## config.mk

```make
export PLATFORM = asap7
export DESIGN_NAME = modexp_arbiter_flat
export DESIGN_NICKNAME = d
export VERILOG_FILES = /design/src/rtl/modexp_arbiter_if.sv /design/src/rtl/modexp_arbiter.sv /design/src/flat_wrapper.sv
export SDC_FILE = /design/constraint.sdc
export NUM_CORES = 1
export LEC_CHECK = 0
export BUFFER_PORTS_ARGS = -buffer_cell BUFx4_ASAP7_75t_R
export CORE_MARGIN = 3
export CORE_UTILIZATION = 40
export CORNER = TC
export CTS_CLUSTER_DIAMETER = 20
export DETAILED_ROUTE_END_ITERATION = 7
export PLACE_DENSITY = 0.62
export SYNTH_ARGS = -nofsm -noshare
export SYNTH_HDL_FRONTEND = slang
export SYNTH_SLANG_ARGS = --single-unit
```

## constraint.sdc

```tcl
# times in ps, capacitances in fF
create_clock -name clk_in -period 860 [get_ports clk_in]
set_input_delay 129 -clock clk_in [delete_from_list [all_inputs] [get_ports clk_in]]
set_output_delay 129 -clock clk_in [all_outputs]
set_load 0.5 [all_outputs]
```

## src/rtl/modexp_arbiter_if.sv

```systemverilog
// Requester-side and engine-side signal bundle for the modular-exponent arbiter.
// The master modport is the arbiter; the slave modport is the requesters plus engine.
interface modexp_arbiter_if #(
   parameter int WIDTH = 16,
   parameter int N_REQ = 4
);
   logic [N_REQ-1:0]            req_in;
   logic [N_REQ-1:0][WIDTH-1:0] req_value_in;
   logic [N_REQ-1:0][WIDTH-1:0] req_modulus_in;
   logic [N_REQ-1:0][WIDTH-1:0] req_exponent_in;
   logic [N_REQ-1:0]            grant_out;
   logic [N_REQ-1:0]            done_out;
   logic                        error_out;
   logic [WIDTH-1:0]            result_out;
   logic                        busy_out;
   logic                        eng_ready_out;
   logic [WIDTH-1:0]            eng_value_out;
   logic [WIDTH-1:0]            eng_modulus_out;
   logic [WIDTH-1:0]            eng_exponent_out;
   logic                        eng_busy_in;
   logic                        eng_valid_in;
   logic [WIDTH-1:0]            eng_value_in;

   modport master (
      input  req_in, req_value_in, req_modulus_in, req_exponent_in,
      input  eng_busy_in, eng_valid_in, eng_value_in,
      output grant_out, done_out, error_out, result_out, busy_out,
      output eng_ready_out, eng_value_out, eng_modulus_out, eng_exponent_out
   );

   modport slave (
      output req_in, req_value_in, req_modulus_in, req_exponent_in,
      output eng_busy_in, eng_valid_in, eng_value_in,
      input  grant_out, done_out, error_out, result_out, busy_out,
      input  eng_ready_out, eng_value_out, eng_modulus_out, eng_exponent_out
   );
endinterface

```

## src/rtl/modexp_arbiter.sv

```systemverilog
// Round-robin arbiter sharing one modular-exponent engine among N_REQ requesters,
// with a bounded wait that aborts an operation when the engine never answers.
module modexp_arbiter_checker #(
   parameter int N_REQ = 4
) (
   input logic             clk_in,
   input logic             rst_in,
   input logic [N_REQ-1:0] grant,
   input logic [N_REQ-1:0] done,
   input logic             error,
   input logic             ready,
   input logic             busy
);
   a_grant_onehot: assert property (@(posedge clk_in) disable iff (rst_in) $onehot0(grant));
   a_done_onehot:  assert property (@(posedge clk_in) disable iff (rst_in) $onehot0(done));
   a_error_done:   assert property (@(posedge clk_in) disable iff (rst_in) error |-> (|done));
   a_ready_busy:   assert property (@(posedge clk_in) disable iff (rst_in) ready |-> busy);
   a_ready_grant:  assert property (@(posedge clk_in) disable iff (rst_in) ready |-> (|grant));
endmodule

module modexp_arbiter #(
   parameter int WIDTH   = 16,
   parameter int N_REQ   = 4,
   parameter int TIMEOUT = 4096
) (
   input logic              clk_in,
   input logic              rst_in,
   modexp_arbiter_if.master bus
);
   localparam int               PTR_W    = $clog2(N_REQ);
   localparam int               CNT_W    = $clog2(TIMEOUT) + 1;
   localparam logic [CNT_W-1:0] CNT_LAST = CNT_W'(TIMEOUT - 1);
   localparam logic [CNT_W-1:0] CNT_ONE  = {{(CNT_W-1){1'b0}}, 1'b1};
   localparam logic [CNT_W-1:0] CNT_ZERO = {CNT_W{1'b0}};
   localparam logic [PTR_W-1:0] PTR_INIT = PTR_W'(N_REQ - 1);
   localparam logic [PTR_W:0]   N_WRAP   = (PTR_W + 1)'(N_REQ);
   localparam logic [N_REQ-1:0] REQ_ZERO = {N_REQ{1'b0}};
   localparam logic [N_REQ-1:0] REQ_ONE  = {{(N_REQ-1){1'b0}}, 1'b1};
   localparam logic [WIDTH-1:0] W_ZERO   = {WIDTH{1'b0}};

   typedef enum logic [1:0] {
      ST_IDLE  = 2'd0,
      ST_ISSUE = 2'd1,
      ST_WAIT  = 2'd2,
      ST_DRAIN = 2'd3
   } state_t;

   state_t           state_r;
   state_t           state_s;
   logic [PTR_W-1:0] ptr_r;
   logic [PTR_W-1:0] winner_s;
   logic             found_s;
   logic             launch_s;
   logic             complete_s;
   logic             expire_s;
   logic [CNT_W-1:0] cnt_r;
   logic [N_REQ-1:0] grant_r;
   logic [N_REQ-1:0] done_r;
   logic             error_r;
   logic             busy_r;
   logic             eng_ready_r;
   logic [WIDTH-1:0] result_r;
   logic [WIDTH-1:0] eng_value_r;
   logic [WIDTH-1:0] eng_modulus_r;
   logic [WIDTH-1:0] eng_exponent_r;

   // Round-robin pick: scanning from the farthest offset down lets the nearest requester after ptr_r win
   always_comb begin
      logic [PTR_W:0]   sum;
      logic [PTR_W-1:0] idx;
      sum      = {(PTR_W + 1){1'b0}};
      idx      = {PTR_W{1'b0}};
      winner_s = ptr_r;
      found_s  = 1'b0;
      for (int off = N_REQ; off >= 1; off--) begin
         sum      = {1'b0, ptr_r} + (PTR_W + 1)'(off);
         idx      = (sum >= N_WRAP) ? PTR_W'(sum - N_WRAP) : sum[PTR_W-1:0];
         winner_s = bus.req_in[idx] ? idx : winner_s;
         found_s  = found_s | bus.req_in[idx];
      end
   end

   // Next-state decode and the three transaction events
   always_comb begin
      state_s    = state_r;
      launch_s   = 1'b0;
      complete_s = 1'b0;
      expire_s   = 1'b0;
      case (state_r)
         ST_IDLE: begin
            if (found_s && !bus.eng_busy_in) begin
               launch_s = 1'b1;
               state_s  = ST_ISSUE;
            end else begin
               state_s  = ST_IDLE;
            end
         end
         ST_ISSUE: state_s = ST_WAIT;
         ST_WAIT: begin
            // A result arriving on the last allowed cycle still counts as a success
            if (bus.eng_valid_in) begin
               complete_s = 1'b1;
               state_s    = ST_IDLE;
            end else if (cnt_r >= CNT_LAST) begin
               expire_s   = 1'b1;
               state_s    = ST_DRAIN;
            end else begin
               state_s    = ST_WAIT;
            end
         end
         ST_DRAIN: begin
            if (!bus.eng_busy_in && !bus.eng_valid_in) begin
               state_s = ST_IDLE;
            end else begin
               state_s = ST_DRAIN;
            end
         end
         default: state_s = ST_IDLE;
      endcase
   end

   // State register, round-robin pointer and wait counter
   always_ff @(posedge clk_in or posedge rst_in) begin
      if (rst_in) begin
         state_r <= ST_IDLE;
         ptr_r   <= PTR_INIT;
         cnt_r   <= CNT_ZERO;
      end else begin
         state_r <= state_s;
         if (launch_s) begin
            ptr_r <= winner_s;
         end
         if (state_r == ST_ISSUE) begin
            cnt_r <= CNT_ZERO;
         end else if (state_r == ST_WAIT && !bus.eng_valid_in && !expire_s) begin
            cnt_r <= cnt_r + CNT_ONE;
         end
      end
   end

   // Requester-facing outputs
   always_ff @(posedge clk_in or posedge rst_in) begin
      if (rst_in) begin
         grant_r  <= REQ_ZERO;
         done_r   <= REQ_ZERO;
         error_r  <= 1'b0;
         result_r <= W_ZERO;
         busy_r   <= 1'b0;
      end else begin
         busy_r  <= (state_s != ST_IDLE);
         error_r <= expire_s;
         done_r  <= (complete_s || expire_s) ? grant_r : REQ_ZERO;
         if (launch_s) begin
            grant_r <= REQ_ONE << winner_s;
         end else if (complete_s || expire_s) begin
            grant_r <= REQ_ZERO;
         end
         if (complete_s) begin
            result_r <= bus.eng_value_in;
         end else if (expire_s) begin
            result_r <= W_ZERO;
         end
      end
   end

   // Engine-facing outputs; operands are captured only at grant time
   always_ff @(posedge clk_in or posedge rst_in) begin
      if (rst_in) begin
         eng_ready_r    <= 1'b0;
         eng_value_r    <= W_ZERO;
         eng_modulus_r  <= W_ZERO;
         eng_exponent_r <= W_ZERO;
      end else begin
         eng_ready_r <= (state_r == ST_ISSUE);
         if (launch_s) begin
            eng_value_r    <= bus.req_value_in[winner_s];
            eng_modulus_r  <= bus.req_modulus_in[winner_s];
            eng_exponent_r <= bus.req_exponent_in[winner_s];
         end
      end
   end

   assign bus.grant_out        = grant_r;
   assign bus.done_out         = done_r;
   assign bus.error_out        = error_r;
   assign bus.result_out       = result_r;
   assign bus.busy_out         = busy_r;
   assign bus.eng_ready_out    = eng_ready_r;
   assign bus.eng_value_out    = eng_value_r;
   assign bus.eng_modulus_out  = eng_modulus_r;
   assign bus.eng_exponent_out = eng_exponent_r;

   modexp_arbiter_checker #(.N_REQ(N_REQ)) u_chk (
      .clk_in (clk_in),
      .rst_in (rst_in),
      .grant  (grant_r),
      .done   (done_r),
      .error  (error_r),
      .ready  (eng_ready_r),
      .busy   (busy_r)
   );
endmodule

```

## src/flat_wrapper.sv

```systemverilog
// flat-port wrapper written by rule: the top's interface ports become plain ports
module modexp_arbiter_flat 
#(
   parameter int WIDTH   = 16,
   parameter int N_REQ   = 4,
   parameter int TIMEOUT = 4096
)
  (clk_in, rst_in, bus_req_in, bus_req_value_in, bus_req_modulus_in, bus_req_exponent_in, bus_eng_busy_in, bus_eng_valid_in, bus_eng_value_in, bus_grant_out, bus_done_out, bus_error_out, bus_result_out, bus_busy_out, bus_eng_ready_out, bus_eng_value_out, bus_eng_modulus_out, bus_eng_exponent_out);
  modexp_arbiter_if #(.WIDTH(WIDTH), .N_REQ(N_REQ)) bus_i ();
  input logic clk_in;
  input logic rst_in;
  input wire logic [$bits(bus_i.req_in)-1:0] bus_req_in;
  input wire logic [$bits(bus_i.req_value_in)-1:0] bus_req_value_in;
  input wire logic [$bits(bus_i.req_modulus_in)-1:0] bus_req_modulus_in;
  input wire logic [$bits(bus_i.req_exponent_in)-1:0] bus_req_exponent_in;
  input wire logic [$bits(bus_i.eng_busy_in)-1:0] bus_eng_busy_in;
  input wire logic [$bits(bus_i.eng_valid_in)-1:0] bus_eng_valid_in;
  input wire logic [$bits(bus_i.eng_value_in)-1:0] bus_eng_value_in;
  output wire logic [$bits(bus_i.grant_out)-1:0] bus_grant_out;
  output wire logic [$bits(bus_i.done_out)-1:0] bus_done_out;
  output wire logic [$bits(bus_i.error_out)-1:0] bus_error_out;
  output wire logic [$bits(bus_i.result_out)-1:0] bus_result_out;
  output wire logic [$bits(bus_i.busy_out)-1:0] bus_busy_out;
  output wire logic [$bits(bus_i.eng_ready_out)-1:0] bus_eng_ready_out;
  output wire logic [$bits(bus_i.eng_value_out)-1:0] bus_eng_value_out;
  output wire logic [$bits(bus_i.eng_modulus_out)-1:0] bus_eng_modulus_out;
  output wire logic [$bits(bus_i.eng_exponent_out)-1:0] bus_eng_exponent_out;
  assign bus_i.req_in = bus_req_in;
  assign bus_i.req_value_in = bus_req_value_in;
  assign bus_i.req_modulus_in = bus_req_modulus_in;
  assign bus_i.req_exponent_in = bus_req_exponent_in;
  assign bus_i.eng_busy_in = bus_eng_busy_in;
  assign bus_i.eng_valid_in = bus_eng_valid_in;
  assign bus_i.eng_value_in = bus_eng_value_in;
  assign bus_grant_out = bus_i.grant_out;
  assign bus_done_out = bus_i.done_out;
  assign bus_error_out = bus_i.error_out;
  assign bus_result_out = bus_i.result_out;
  assign bus_busy_out = bus_i.busy_out;
  assign bus_eng_ready_out = bus_i.eng_ready_out;
  assign bus_eng_value_out = bus_i.eng_value_out;
  assign bus_eng_modulus_out = bus_i.eng_modulus_out;
  assign bus_eng_exponent_out = bus_i.eng_exponent_out;
  modexp_arbiter #(.WIDTH(WIDTH), .N_REQ(N_REQ), .TIMEOUT(TIMEOUT)) u_core (.clk_in(clk_in), .rst_in(rst_in), .bus(bus_i));
endmodule
```

[Word-level counts from Yosys, hierarchy flattened]
Index checks and enable logic that the tools add are counted.
Word-level totals
  register bits: 92
  output and inout port bits: 75
  word-level logic and storage cells: 92
Cells by class
  shift operators: 1
  eq/ne operators: 3
  reductions and logical operators: 13
  mux-type cells: 41
  order comparisons: 10
  add/sub/neg operators: 9
  bitwise logic cells: 3
Operator list (count)
  $bmux 16 s2: 3
  $mux 16: 5
  $mux 13: 2
  $mux 2: 10
  $lt 2x3->1 const B: 5
  $add 13x1->13 const B: 1
  $ge 13x12->1 const B: 1
  $mux 1: 13
  $ge 3x3->1 const B: 4
  $mux 4: 3
  $bmux 1 s2: 4
  $pmux 2 s4: 1
  $reduce_bool 2->1: 4
  $sub 2x1->2 const B: 4
  $add 2x2->3 const B: 2
  $eq 2x2->1 const B: 2
  $logic_and 1x1->1: 4
  $shl 1x2->4 const A: 1
  $add 2x1->3 const B: 1
  $add 2x3->3 const B: 1
  $logic_not 1->1: 3
  $or 1x1->1: 3
  $eq 2x1->1 const B: 1
  $logic_not 2->1: 1
  $logic_or 1x1->1: 1

[Longest topological paths before layout]
Gate-level depths: netlist of the first run.
  depth after elaboration: 12
  mapped depth: 9
  gate-level depth less buffers: 5

[Worst setup path before layout of the first run]
No wires, ideal clock.
  path kind: input to register
  start: input port bus_req_in[2]
  end: register u_core.grant_r[0] (netlist: u_core.bus.grant_out[0])
  arrival time: 338.0 ps
  cell stages on the path: 8
  setup time: 27.0 ps
  path buffers: 3
  slack: 495.0 ps
  cells stage by stage: BUFx3 > OR4x1 > NAND3x1 > BUFx3 > BUFx4f > OA21x2 > NOR2x1 > OAI22x1
Between the ends
  word-level cells in the longest chain between the ends: 9
Ends and longest elaborated chain
  start, declared: line flat_wrapper.sv:12  | input wire logic [$bits(bus_i.req_in)-1:0] bus_req_in;
  $bmux 1 s2: line modexp_arbiter.sv:78, modexp_arbiter.sv:79
  $mux 1 (not written as such): line modexp_arbiter.sv:78, modexp_arbiter.sv:79
  $or 1x1->1 (3 in a row): line modexp_arbiter.sv:79  | found_s = found_s | bus.req_in[idx];
  $logic_and 1x1->1: line modexp_arbiter.sv:91  | if (found_s && !bus.eng_busy_in) begin
  $mux 1: line modexp_arbiter.sv:91
  $mux 1: line modexp_arbiter.sv:89  | case (state_r)
  $mux 4 / $reduce_bool 2->1 (equally long branches)
  end signal, assigned: line modexp_arbiter.sv:154  | grant_r <= REQ_ONE << winner_s;
  end, declared: line modexp_arbiter.sv:57  | logic [N_REQ-1:0] grant_r;
Several ways; a longest one is shown, not always the timed one. The select of a mux whose other input is x is not followed.
A chain may end at the register's enable or synchronous reset.

[Worst setup path in the final report of the first run]
  start: register u_core.ptr_r[0]
  end: register u_core.eng_value_r[5] (netlist: u_core.bus.eng_value_out[5])
Between the ends
  word-level cells in the longest chain between the ends: 11
Ends and longest elaborated chain
  start, declared: line modexp_arbiter.sv:50  | logic [PTR_W-1:0] ptr_r;
  start signal, assigned: line modexp_arbiter.sv:131  | ptr_r <= winner_s;
  $add 2x3->3 / $add 2x2->3 (equally long branches): line modexp_arbiter.sv:76  | sum = {1'b0, ptr_r} + (PTR_W + 1)'(off);
  $ge 3x3->1 / $sub 2x1->2 (equally long branches): line modexp_arbiter.sv:77  | idx = (sum >= N_WRAP) ? PTR_W'(sum - N_WRAP) : sum[PTR_W-1:0];
  $mux 2: line modexp_arbiter.sv:77
  $bmux 1 s2: line modexp_arbiter.sv:78, modexp_arbiter.sv:79
  $mux 1 (not written as such): line modexp_arbiter.sv:78, modexp_arbiter.sv:79
  $mux 2 / $or 1x1->1 (equally long branches) (3 in a row): line modexp_arbiter.sv:78, modexp_arbiter.sv:79
  $mux 2 / $logic_and 1x1->1 (equally long branches): line modexp_arbiter.sv:78, modexp_arbiter.sv:91
  $bmux 16 s2 / $mux 1 (equally long branches): line modexp_arbiter.sv:176, modexp_arbiter.sv:91
  $mux 16 (not written as such) / $mux 1 (equally long branches): line modexp_arbiter.sv:176, modexp_arbiter.sv:89
  end signal, assigned: line modexp_arbiter.sv:176  | eng_value_r <= bus.req_value_in[winner_s];
  end, declared: line modexp_arbiter.sv:63  | logic [WIDTH-1:0] eng_value_r;
Several ways; a longest one is shown, not always the timed one. The select of a mux whose other input is x is not followed.

==> key figures, run 1 <==
Synthesis
  • Yosys cell types: 33
  • Mapped cell area: 123 sq um
  • Synth Flop Type: DFFASRHQNx1
  • Adder-Cell Fraction of Synth Area: 0
  • Seq/Total Area, Yosys: 0.283
  • Compound-cell area share of the yosys netlist: 0.356
  • Seq cells post-synth: 92
  • Warnings from Yosys: 1
  • Syn Area/Cell: 0.138 sq um
  • Top cell type's share of synthesized area: 0.283
  • Synth top area cells: DFFASRHQNx1 (28%), OA31x2 (12%), AND2x2 (10%)
  • Cells after Synth: 893
  • XOR/XNOR Fraction of Synth Area: 0.00520
  • Async SR Flop Fraction: 1.00
  • Largest family of logic cells by synthesized area: compound AO/OA/AOI/OAI gates
  • Post-synthesis simple-gate area fraction: 0.253
  • Area leader, netlist: DFFASRHQNx1

Worst setup path
  • Critical Path, Cell by Cell: NOR2x1 > AO21x2 > BUFx3 > AO222x2 > OA31x2 > OA31x2
  • R2r endpoint: u_core.bus.eng_value_out[5]$_DFFE_PP0P_
  • RR Startpoint: u_core.ptr_r[0]$_DFFE_PP1P_
  • Crit path max-delay cell type: DFFASRHQNx1
  • R2R Setup Slk: 325 ps
  • Critical Path Sink Type: flip-flop
  • Reg2reg path depth: 6
  • Required time of the critical path: 925 ps
  • Crit-path max cell delay: 158 ps
  • Critical path's most frequent cell: OA31x2
  • WP data arrival: 600 ps
  • Crit path kind: reg2reg
  • Startpoint type of the worst setup path: flip-flop
  • Crit-path max FO: 54

Floorplan
  • Width of the chip: 23.6 um
  • Die ar.: 555 sq um
  • I/O pin count: 291
  • Die H: 23.6 um
  • # rows: 64
  • Starting Density: 0.408
  • CORE AREA: 302 sq um

Clock network
  • Cts bufs inserted: 9
  • Max clock buf depth: 2
  • Root Driver: BUFx4
  • CTS tree: built
  • Clock Latency Late Sink: 70 ps
  • Post-CTS sizing: 0
  • CTS Hold Bufs: 0
  • H-tree depth: 3
  • Clock sink count: 92
  • Worst-path clk slew: 33 ps
  • Setup bufs post-CTS: 0

STA
  • Fmax: 1.87 GHz
  • Final Skew: 7.29 ps
  • Setup ws final: 325 ps
  • Slew Viols, Final: 0
  • Period utilization: 0.622
  • Final setup viols: 0
  • Rel. slew slack: 0.229
  • RSZ-0062 raised after global routing: false
  • Fin Setup TNS: 0 ps
  • Slew @ Worst Pin: 247 ps
  • Minimum clock period: 535 ps
  • Final Hold Vio Count: 0

Place
  • Placed Area: 154 sq um
  • Routability-driven placement congestion ratio: 0.550
  • Hpwl dp: 3050 um
  • Port Buffers: 290
  • DP Cell Count: 1313
  • Pre-CTS setup slack: 341 ps

Detailed routing
  • Routed WL: 4090 um
  • DRT Pass-1 Iters: 4
  • Post-DRT Antenna Nets: 0
  • Via density: 7.69
  • Initial DRC Count: 258
  • DRC viols: 0
  • WL/cell: 3.08 um
  • DR vias: 10208

Hold path
  • Hold-critical path depth: 1
  • HP Class: reg2reg
  • Hold Path Sink: u_core.cnt_r[11]$_DFFE_PP0P_
  • Hold Crit Start: u_core.cnt_r[11]$_DFFE_PP0P_

Finish
  • Footprint of the multi-input gates: 75.8 sq um
  • Layout cell share with drive strength beyond 1: 0.538
  • Final core area utilization: 0.514
  • Fin nets: 1412
  • Register area: 34.9 sq um
  • Synth-to-Final Area Change: 26.0%
  • Post-Layout Cell Count: 1328
  • Post-route cell area: 155 sq um
  • Filler cell count in the final layout: 1655
  • # diodes: 0

Job
  • Max-cap violations: 0

Global routing
  • Largest net degree at the start of global routing: 112
  • GRT overflow: 0
  • GRT Util Overall: 0.0851
  • Vias in the first global route: 9461
  • Global-route wire length before repair: 5860 um

Pwr
  • Leak pwr: 114 nW
  • Cell area power density: 5980 mW/mm^2
  • Largest vdd supply drop: 0.00180 V

Status
  • Status: finished clean
## critical path, delay by kind of cell (launching register included)
kind | cells | cell delay [ps]
compound gates | 4 | 214
buf+inv | 1 | 75
flops | 1 | 158
simple gates | 1 | 38
## metrics by stage
stage          hold WS (ps)  power (W)
2_1_floorplan          55.4   0.000720
3_3_place_gp           58.1   0.000855
3_5_place_dp           58.2   0.000858
4_1_cts                57.1   0.000935
5_1_grt                58.8   0.000969
6_report               56.7   0.000929
## placed cells by master (no fill, tap or decap), types with 6 or more instances in the layout
master,count
NAND2x1,70
AND2x2,145
AO222x2,48
OA31x2,68
AND3x1,10
TIEHIx1,92
DFFASRHQNx1,92
OA211x2,18
OAI21x1,50
AOI21x1,7
BUFx4,299
BUFx3,13
AND3x2,27
AOI221x1,49
INVx1,96
OR3x1,6
NOR2x1,7
OR4x1,60
## worst max path at each step
stage	from	endpoint	slack [ps]	cells past startpoint
floorplan	rst_in	u_core.ptr_r[0]$_DFFE_PP1P_	378	1
global placement	bus_req_in[1]	u_core.bus.eng_exponent_out[7]$_DFFE_PP0P_	342	6
detailed placement	bus_req_in[1]	u_core.bus.eng_exponent_out[7]$_DFFE_PP0P_	341	6
CTS	u_core.ptr_r[0]$_DFFE_PP1P_	u_core.bus.eng_exponent_out[14]$_DFFE_PP0P_	342	6
global route	u_core.ptr_r[0]$_DFFE_PP1P_	u_core.bus.eng_exponent_out[14]$_DFFE_PP0P_	308	6
finish	u_core.ptr_r[0]$_DFFE_PP1P_	u_core.bus.eng_value_out[5]$_DFFE_PP0P_	325	6
## power by group
part	internal, W	switching (W)	total [W]
clock network	0.0000313	0.0000478	0.0000792
registers	0.000198	0.0000497	0.000248
logic	0.000323	0.000279	0.000602
## logic make-up after synthesis
kind of cell / Yosys count
simple gates: 338
flops: 92
compound gates: 257
other cells: 1
buf+inv: 201
xor+xnor: 4
## Yosys cell counts, drive strengths merged (5+ instances only)
master and count:
OA211 18, AOI221 49, AND3 37, AO21 6
NAND2 71, OA21 5, OA31 68, BUF 103
AOI21 7, OR3 6, AO222 48, NOR2 7
OAI21 50, AND2 145, INV 98, OR4 60
DFFASRHQN 92
## cell type report
| class | count | share of cell area |
|---|---|---|
| clock inverter | 4 | 0.00244 |
| timing repair buffer | 304 | 0.199 |
| tap | 128 | 0.0240 |
| clock buffer | 11 | 0.00854 |
| multi-input combinational | 599 | 0.488 |
| inverter | 98 | 0.0280 |
| tie | 92 | 0.0259 |
| sequential | 92 | 0.224 |
## metal layers
metal	GRT usage	vias up	routed length (um)
M1	-	3764	-
M2	0.176	5651	1470
M3	0.128	614	1520
M4	0.0562	175	574
M5	0.0676	4	529
M6	0	0	0
M7	0	-	0
## sequential cells by signal, indices dropped and copies added (netlist names)
register,cells
u_core.state_r,2
u_core.bus.eng_exponent_out,16
u_core.bus.eng_value_out,16
u_core.bus.busy_out,1
u_core.bus.eng_ready_out,1
u_core.ptr_r,2
u_core.bus.result_out,16
u_core.bus.eng_modulus_out,16
u_core.cnt_r,13
u_core.bus.done_out,4
u_core.bus.grant_out,4
u_core.bus.error_out,1
No activity file was read; power rests on OpenSTA's default activity.
==> run 2: changes to the inputs <==
==> constraint.sdc (replaced) <==
# times in ps, capacitances in fF
create_clock -name clk_in -period 510 [get_ports clk_in]
set_input_delay 76.5 -clock clk_in [delete_from_list [all_inputs] [get_ports clk_in]]
set_output_delay 76.5 -clock clk_in [all_outputs]
set_load 0.5 [all_outputs]
==> run 2 against run 1 <==
Critical path depth stayed put; die area stayed put; non-clock buffer count is 7 higher; wire length is 0.69% higher; critical endpoint is now u_core.bus.eng_exponent_out[8]$_DFFE_PP0P_; largest power group unchanged.
==> key figures, run 2 (synthesis results as in run 1) <==
Status
  • Status: finished clean

Place
  • Routability-driven placement congestion ratio: 0.550
  • Port Buffers: 290
  • DP Cell Count: 1320
  • Hpwl dp: 3090 um

STA
  • Slew Viols, Final: 0
  • Period utilization: 0.816
  • Minimum clock period: 416 ps
  • Fin Setup TNS: 0 ps
  • Final setup viols: 0
  • Rel. slew slack: 0.103
  • Hold Slack: 40.7 ps
  • Final Hold Vio Count: 0
  • Final Skew: 5.69 ps
  • RSZ-0062 raised after global routing: false
  • Fmax: 2.40 GHz
  • Slew @ Worst Pin: 287 ps

Worst setup path
  • R2R Setup Slk: 94 ps
  • Required time of the critical path: 561 ps
  • Critical Path Sink Type: flip-flop
  • Worst path bufs/invs: 2
  • Crit path kind: reg2reg
  • Startpoint type of the worst setup path: flip-flop
  • Crit-path max cell delay: 93 ps
  • Crit path max-delay cell type: DFFASRHQNx1
  • Crit-path max FO: 69
  • WP data arrival: 468 ps
  • Critical Path, Cell by Cell: INVx1 > AO21x2 > BUFx3 > AO222x2 > OA31x2 > AND3x2
  • Crit path max-delay family: compound AO/OA/AOI/OAI gates

Clock network
  • H-tree depth: 3
  • Setup bufs post-CTS: 0
  • Worst-path clk slew: 32 ps
  • Cts bufs inserted: 9
  • Clock sink count: 92
  • Max clock buf depth: 2
  • CTS Hold Bufs: 0
  • Post-CTS sizing: 0
  • Root Driver: BUFx4
  • CTS tree: built
  • Clock Latency Late Sink: 70 ps

Floorplan
  • Die H: 23.6 um
  • Die ar.: 555 sq um
  • I/O pin count: 291
  • Width of the chip: 23.6 um
  • # rows: 64
  • CORE AREA: 302 sq um
  • Starting Density: 0.408

Finish
  • Most common cell after layout, fill and taps aside: BUFx4
  • Layout cell share with drive strength beyond 1: 0.541
  • Most frequent cells in the layout: BUFx4 (299), AND2x2 (145), INVx1 (96), DFFASRHQNx1 (92), TIEHIx1 (92)
  • Synth-to-Final Area Change: 27.0%
  • Post-Layout Cell Count: 1336
  • Final core area utilization: 0.518
  • Fin nets: 1419
  • # diodes: 0

Detailed routing
  • Post-DRT Antenna Nets: 0
  • DRT M2 WL: 1500 um
  • Initial DRC Count: 191
  • Via density: 7.76
  • DRC viols: 0
  • Routed wl M3: 1540 um
  • M4 wire len: 566 um
  • Routed WL: 4120 um
  • WL/cell: 3.08 um
  • DR vias: 10364
  • DRT Pass-1 Iters: 5

Pwr
  • Leak pwr: 116 nW
  • Gate power share: 0.656
  • Clock power share: 0.087
  • Cell area power density: 10100 mW/mm^2
  • Largest vdd supply drop: 0.00420 V
  • Switch share: 0.409
  • Sw Pwr: 0.000646 W
  • Cell internal pwr: 0.000934 W
  • Sequential Power Share: 0.258

Global routing
  • Vias in the first global route: 9463
  • Global-route wire length before repair: 5920 um
  • GRT Util Overall: 0.0859
  • GRT overflow: 0
  • Largest net degree at the start of global routing: 73

Hold path
  • HP Class: in2reg

Job
  • Max-cap violations: 0
run 2: power by group through the flow:
stage / logic, W / clock network [W] / registers, W
floorplan: 0.000813 / 0 / 0.000401
global placement: 0.00104 / 0 / 0.000413
detailed placement: 0.00104 / 0 / 0.000414
CTS: 0.00104 / 0.000140 / 0.000408
global route: 0.00109 / 0.000146 / 0.000413
finish: 0.00104 / 0.000137 / 0.000407
run 2: layout make-up:
type	instances	area [sq um]
Clock buffer	10	1.12
Clock inverter	6	1.06
Fill cell	1656	146
Inverter	98	4.34
Multi-Input combinational cell	599	75.8
Sequential cell	92	34.9
Tap cell	128	3.73
Tie cell	92	4.02
Timing Repair Buffer	311	31.7
run 2: metal layers:
metal | share of wire | vias to the layer above | track usage
M1 | - | 3779 | -
M2 | 0.37 | 5746 | 0.180
M3 | 0.37 | 641 | 0.131
M4 | 0.14 | 198 | 0.0562
M5 | 0.12 | 0 | 0.0647
M6 | 0 | 0 | 0
M7 | 0 | - | 0
run 2: path summary, 6_finish.rpt:
path / from / to / cells past startpoint
max in group asynchronous: rst_in / u_core.bus.eng_value_out[14]$_DFFE_PP0P_ / 3
min reg2reg: u_core.cnt_r[11]$_DFFE_PP0P_ / u_core.cnt_r[11]$_DFFE_PP0P_ / 1
max: u_core.ptr_r[1]$_DFFE_PP1P_ / u_core.bus.eng_exponent_out[8]$_DFFE_PP0P_ / 6
min in group asynchronous: rst_in / u_core.bus.result_out[8]$_DFFE_PP0P_ / 2
min: bus_eng_value_in[1] / u_core.bus.result_out[1]$_DFFE_PP0P_ / 2
max reg2reg: u_core.ptr_r[1]$_DFFE_PP1P_ / u_core.bus.eng_exponent_out[8]$_DFFE_PP0P_ / 6
run 2: worst register-to-register path, stage delays in order (launching register included):
cell and delay, ps:
DFFASRHQNx1 93, INVx1 30, AO21x2 30, BUFx3 61, AO222x2 130, OA31x2 28
AND3x2 27
run 2: stage by stage:
| stage | power [W] | instance area (sq um) | setup WS [ps] |
|---|---|---|---|
| after floorplan | 0.00121 | 127 | 80.7 |
| after global placement | 0.00145 | 155 | 91.3 |
| after detailed placement | 0.00146 | 155 | 88.8 |
| after CTS | 0.00159 | 157 | 117 |
| after global routing | 0.00165 | 157 | 86.9 |
| final | 0.00158 | 157 | 93.7 |
==> run 3: changes to the inputs <==
--- a/config.mk
+++ b/config.mk
@@ -5,13 +5,14 @@
 export SDC_FILE = /design/constraint.sdc
 export NUM_CORES = 1
 export LEC_CHECK = 0
+export ABC_AREA = 1
 export BUFFER_PORTS_ARGS = -buffer_cell BUFx4_ASAP7_75t_R
 export CORE_MARGIN = 3
 export CORE_UTILIZATION = 40
 export CORNER = TC
 export CTS_CLUSTER_DIAMETER = 20
 export DETAILED_ROUTE_END_ITERATION = 7
-export PLACE_DENSITY = 0.62
+export PLACE_DENSITY = 0.66
 export SYNTH_ARGS = -nofsm -noshare
 export SYNTH_HDL_FRONTEND = slang
 export SYNTH_SLANG_ARGS = --single-unit
==> constraint.sdc (replaced) <==
# times in ps, capacitances in fF
create_clock -name clk_in -period 380 [get_ports clk_in]
set_input_delay 57 -clock clk_in [delete_from_list [all_inputs] [get_ports clk_in]]
set_output_delay 57 -clock clk_in [all_outputs]
set_load 0.5 [all_outputs]
==> run 3 against run 2 <==
Sequential share of layout area is 1.3 points higher; cell count is 0.37% higher; flip-flop and latch count stayed put; area after synthesis is 12% lower; clock power is 34% higher; power is 74% higher; register-to-register slack worse by 83 ps; critical path depth is 7 higher; clock skew is 0.68 ps lower; die area is 9.3% lower; largest power group unchanged.
==> key figures, run 3 <==
Synthesis
  • Async SR Flop Fraction: 1.00
  • Syn Area/Cell: 0.129 sq um
  • Most frequent cell after synthesis: INVx1
  • Synth top area cells: DFFASRHQNx1 (32%), AOI21x1 (15%), NAND3x1 (11%)
  • Top cell type's share of synthesized area: 0.323
  • Yosys cell types: 27
  • Area leader, netlist: DFFASRHQNx1
  • Commonest cells post-synth: INVx1 (137), AOI21x1 (136), NOR2x1 (119)
  • Cells after Synth: 840
  • Synth Flop Type: DFFASRHQNx1
  • Seq/Total Area, Yosys: 0.323
  • Seq cells post-synth: 92
  • Warnings from Yosys: 1
  • Mapped cell area: 108 sq um

Pwr
  • Overall power: 0.00275 W
  • Largest vdd supply drop: 0.0109 V
  • Cell area power density: 18600 mW/mm^2
  • Leak pwr: 110 nW

Detailed routing
  • DR vias: 8604
  • Post-DRT Antenna Nets: 0
  • Via density: 6.42
  • DRT Pass-1 Iters: 4
  • Initial DRC Count: 174
  • WL/cell: 2.56 um
  • DRC viols: 0
  • Routed WL: 3430 um

Floorplan
  • I/O pin count: 291
  • CORE AREA: 266 sq um
  • Width of the chip: 22.4 um
  • # rows: 60
  • Starting Density: 0.407
  • Die ar.: 504 sq um
  • Die H: 22.4 um

Place
  • Placed Area: 145 sq um
  • Hpwl dp: 2890 um
  • Port Buffers: 290
  • DP Cell Count: 1319
  • Routability-driven placement congestion ratio: 0.537

STA
  • Rel. slew slack: 0.638
  • Fmax: 2.71 GHz
  • RSZ-0062 raised after global routing: true
  • Slew Viols, Final: 0
  • Final setup viols: 0
  • Final Skew: 5.01 ps
  • Period utilization: 0.970
  • Final Hold Vio Count: 0
  • Minimum clock period: 369 ps
  • Slew @ Worst Pin: 116 ps
  • Hold Slack: 10.9 ps

Clock network
  • CTS tree: built
  • H-tree depth: 3
  • Cts bufs inserted: 9
  • Clock Latency Late Sink: 68 ps
  • Root Driver: BUFx4
  • Max clock buf depth: 2
  • Clock sink count: 92
  • Worst-path clk slew: 34 ps

Finish
  • Synth-to-Final Area Change: 36.9%
  • Post-Layout Cell Count: 1341
  • Layout cell share with drive strength beyond 1: 0.324
  • Post-route cell area: 148 sq um
  • # diodes: 0
  • Filler cell count in the final layout: 1497
  • Fin nets: 1432
  • Final core area utilization: 0.557
  • Most common cell after layout, fill and taps aside: BUFx4
  • Most frequent cells in the layout: BUFx4 (299), AOI21x1 (136), INVx1 (135), NOR2x1 (119)

Worst setup path
  • Critical path depth: 13
  • Critical Path, Cell by Cell: BUFx6f > BUFx3 > XNOR2x2 > NOR2x1 > NOR2x1 > AOI21x1 > NOR2x2 > BUFx12f > OAI21x1 > BUFx4f > NOR2x1 > AOI21x1 > AOI21x1
  • Critical Path Sink Type: flip-flop
  • Startpoint type of the worst setup path: flip-flop
  • Crit path max-delay family: buffers and inverters
  • Crit path kind: reg2reg
  • Crit-path max FO: 17
  • WP data arrival: 432 ps
  • Required time of the critical path: 444 ps
  • Crit path max-delay cell type: DFFASRHQNx1
  • Reg2reg path depth: 13
  • Crit-path max cell delay: 63 ps
  • Worst path bufs/invs: 4

Global routing
  • GRT busiest layer: M2
  • Vias in the first global route: 8183
  • M2 usage: 0.158
  • Largest net degree at the start of global routing: 45
  • M4 Track Usage GR: 0.0647
  • GRT overflow: 0
  • Global-route wire length before repair: 5010 um
  • M3 Use GR: 0.125
  • GRT Util Overall: 0.0800

Job
  • Max-cap violations: 0

Status
  • Status: finished clean

Hold path
  • HP Class: in2reg
  • Hold-critical path depth: 2
run 3: path summary, 6_finish.rpt:
path                                        startpoint                                           to  slack [ps]
max                        u_core.ptr_r[0]$_DFFE_PP1P_     u_core.bus.eng_value_out[14]$_DFFE_PP0P_          11
min in group asynchronous                       rst_in  u_core.bus.eng_exponent_out[12]$_DFFE_PP0P_          19
max in group asynchronous                       rst_in   u_core.bus.eng_modulus_out[11]$_DFFE_PP0P_         245
min                               bus_eng_value_in[13]        u_core.bus.result_out[13]$_DFFE_PP0P_          11
max reg2reg                u_core.ptr_r[0]$_DFFE_PP1P_     u_core.bus.eng_value_out[14]$_DFFE_PP0P_          11
min reg2reg                u_core.cnt_r[4]$_DFFE_PP0P_                  u_core.cnt_r[4]$_DFFE_PP0P_          56
run 3: power breakdown:
part           total, W  internal [W]  switching [W]
Clock          0.000183     0.0000590       0.000124
Combinational   0.00209      0.000831        0.00126
Sequential     0.000482      0.000441      0.0000407
Total           0.00275       0.00133        0.00142
run 3: area by class of cell:
type | instances | area, sq um | share of cell area
Timing Repair Buffer | 334 | 35.2 | 0.238
Tap cell | 120 | 3.50 | 0.0236
Inverter | 140 | 6.23 | 0.0421
Tie cell | 92 | 4.02 | 0.0272
Clock inverter | 7 | 1.47 | 0.00995
Multi-Input combinational cell | 547 | 61.8 | 0.417
Sequential cell | 92 | 34.9 | 0.236
Clock buffer | 9 | 0.919 | 0.00621
run 3: through the flow:
step	setup slack (ps)	setup TNS, ps
final	11.2	0
after global routing	-0.685	-1.34
after CTS	7.09	0
after detailed placement	8.64	0
after global placement	13.5	0
after floorplan	22.0	0
run 3: kinds of logic after synthesis:
logic type | after synthesis | share of synthesized area
XOR/XNOR | 3 | 0.00445
AO/OA/AOI/OAI | 276 | 0.295
flip-flops | 92 | 0.323
AND/OR/NAND/NOR | 268 | 0.271
buffers and inverters | 200 | 0.106
other | 1 | 0.000405
run 3: what timing repair did:
action                                 in CTS  in global routing
setup endpoints to repair                   0                 38
setup buffers                               0                  4
endpoints found under the hold margin       0                  2
resized for setup                           0                  6
hold buffers                                0                  1
run 3: layer usage:
layer	wire [um]	up-vias
M7	0	-
M6	0	0
M5	382	0
M4	576	134
M3	1300	497
M2	1180	4605
M1	-	3368
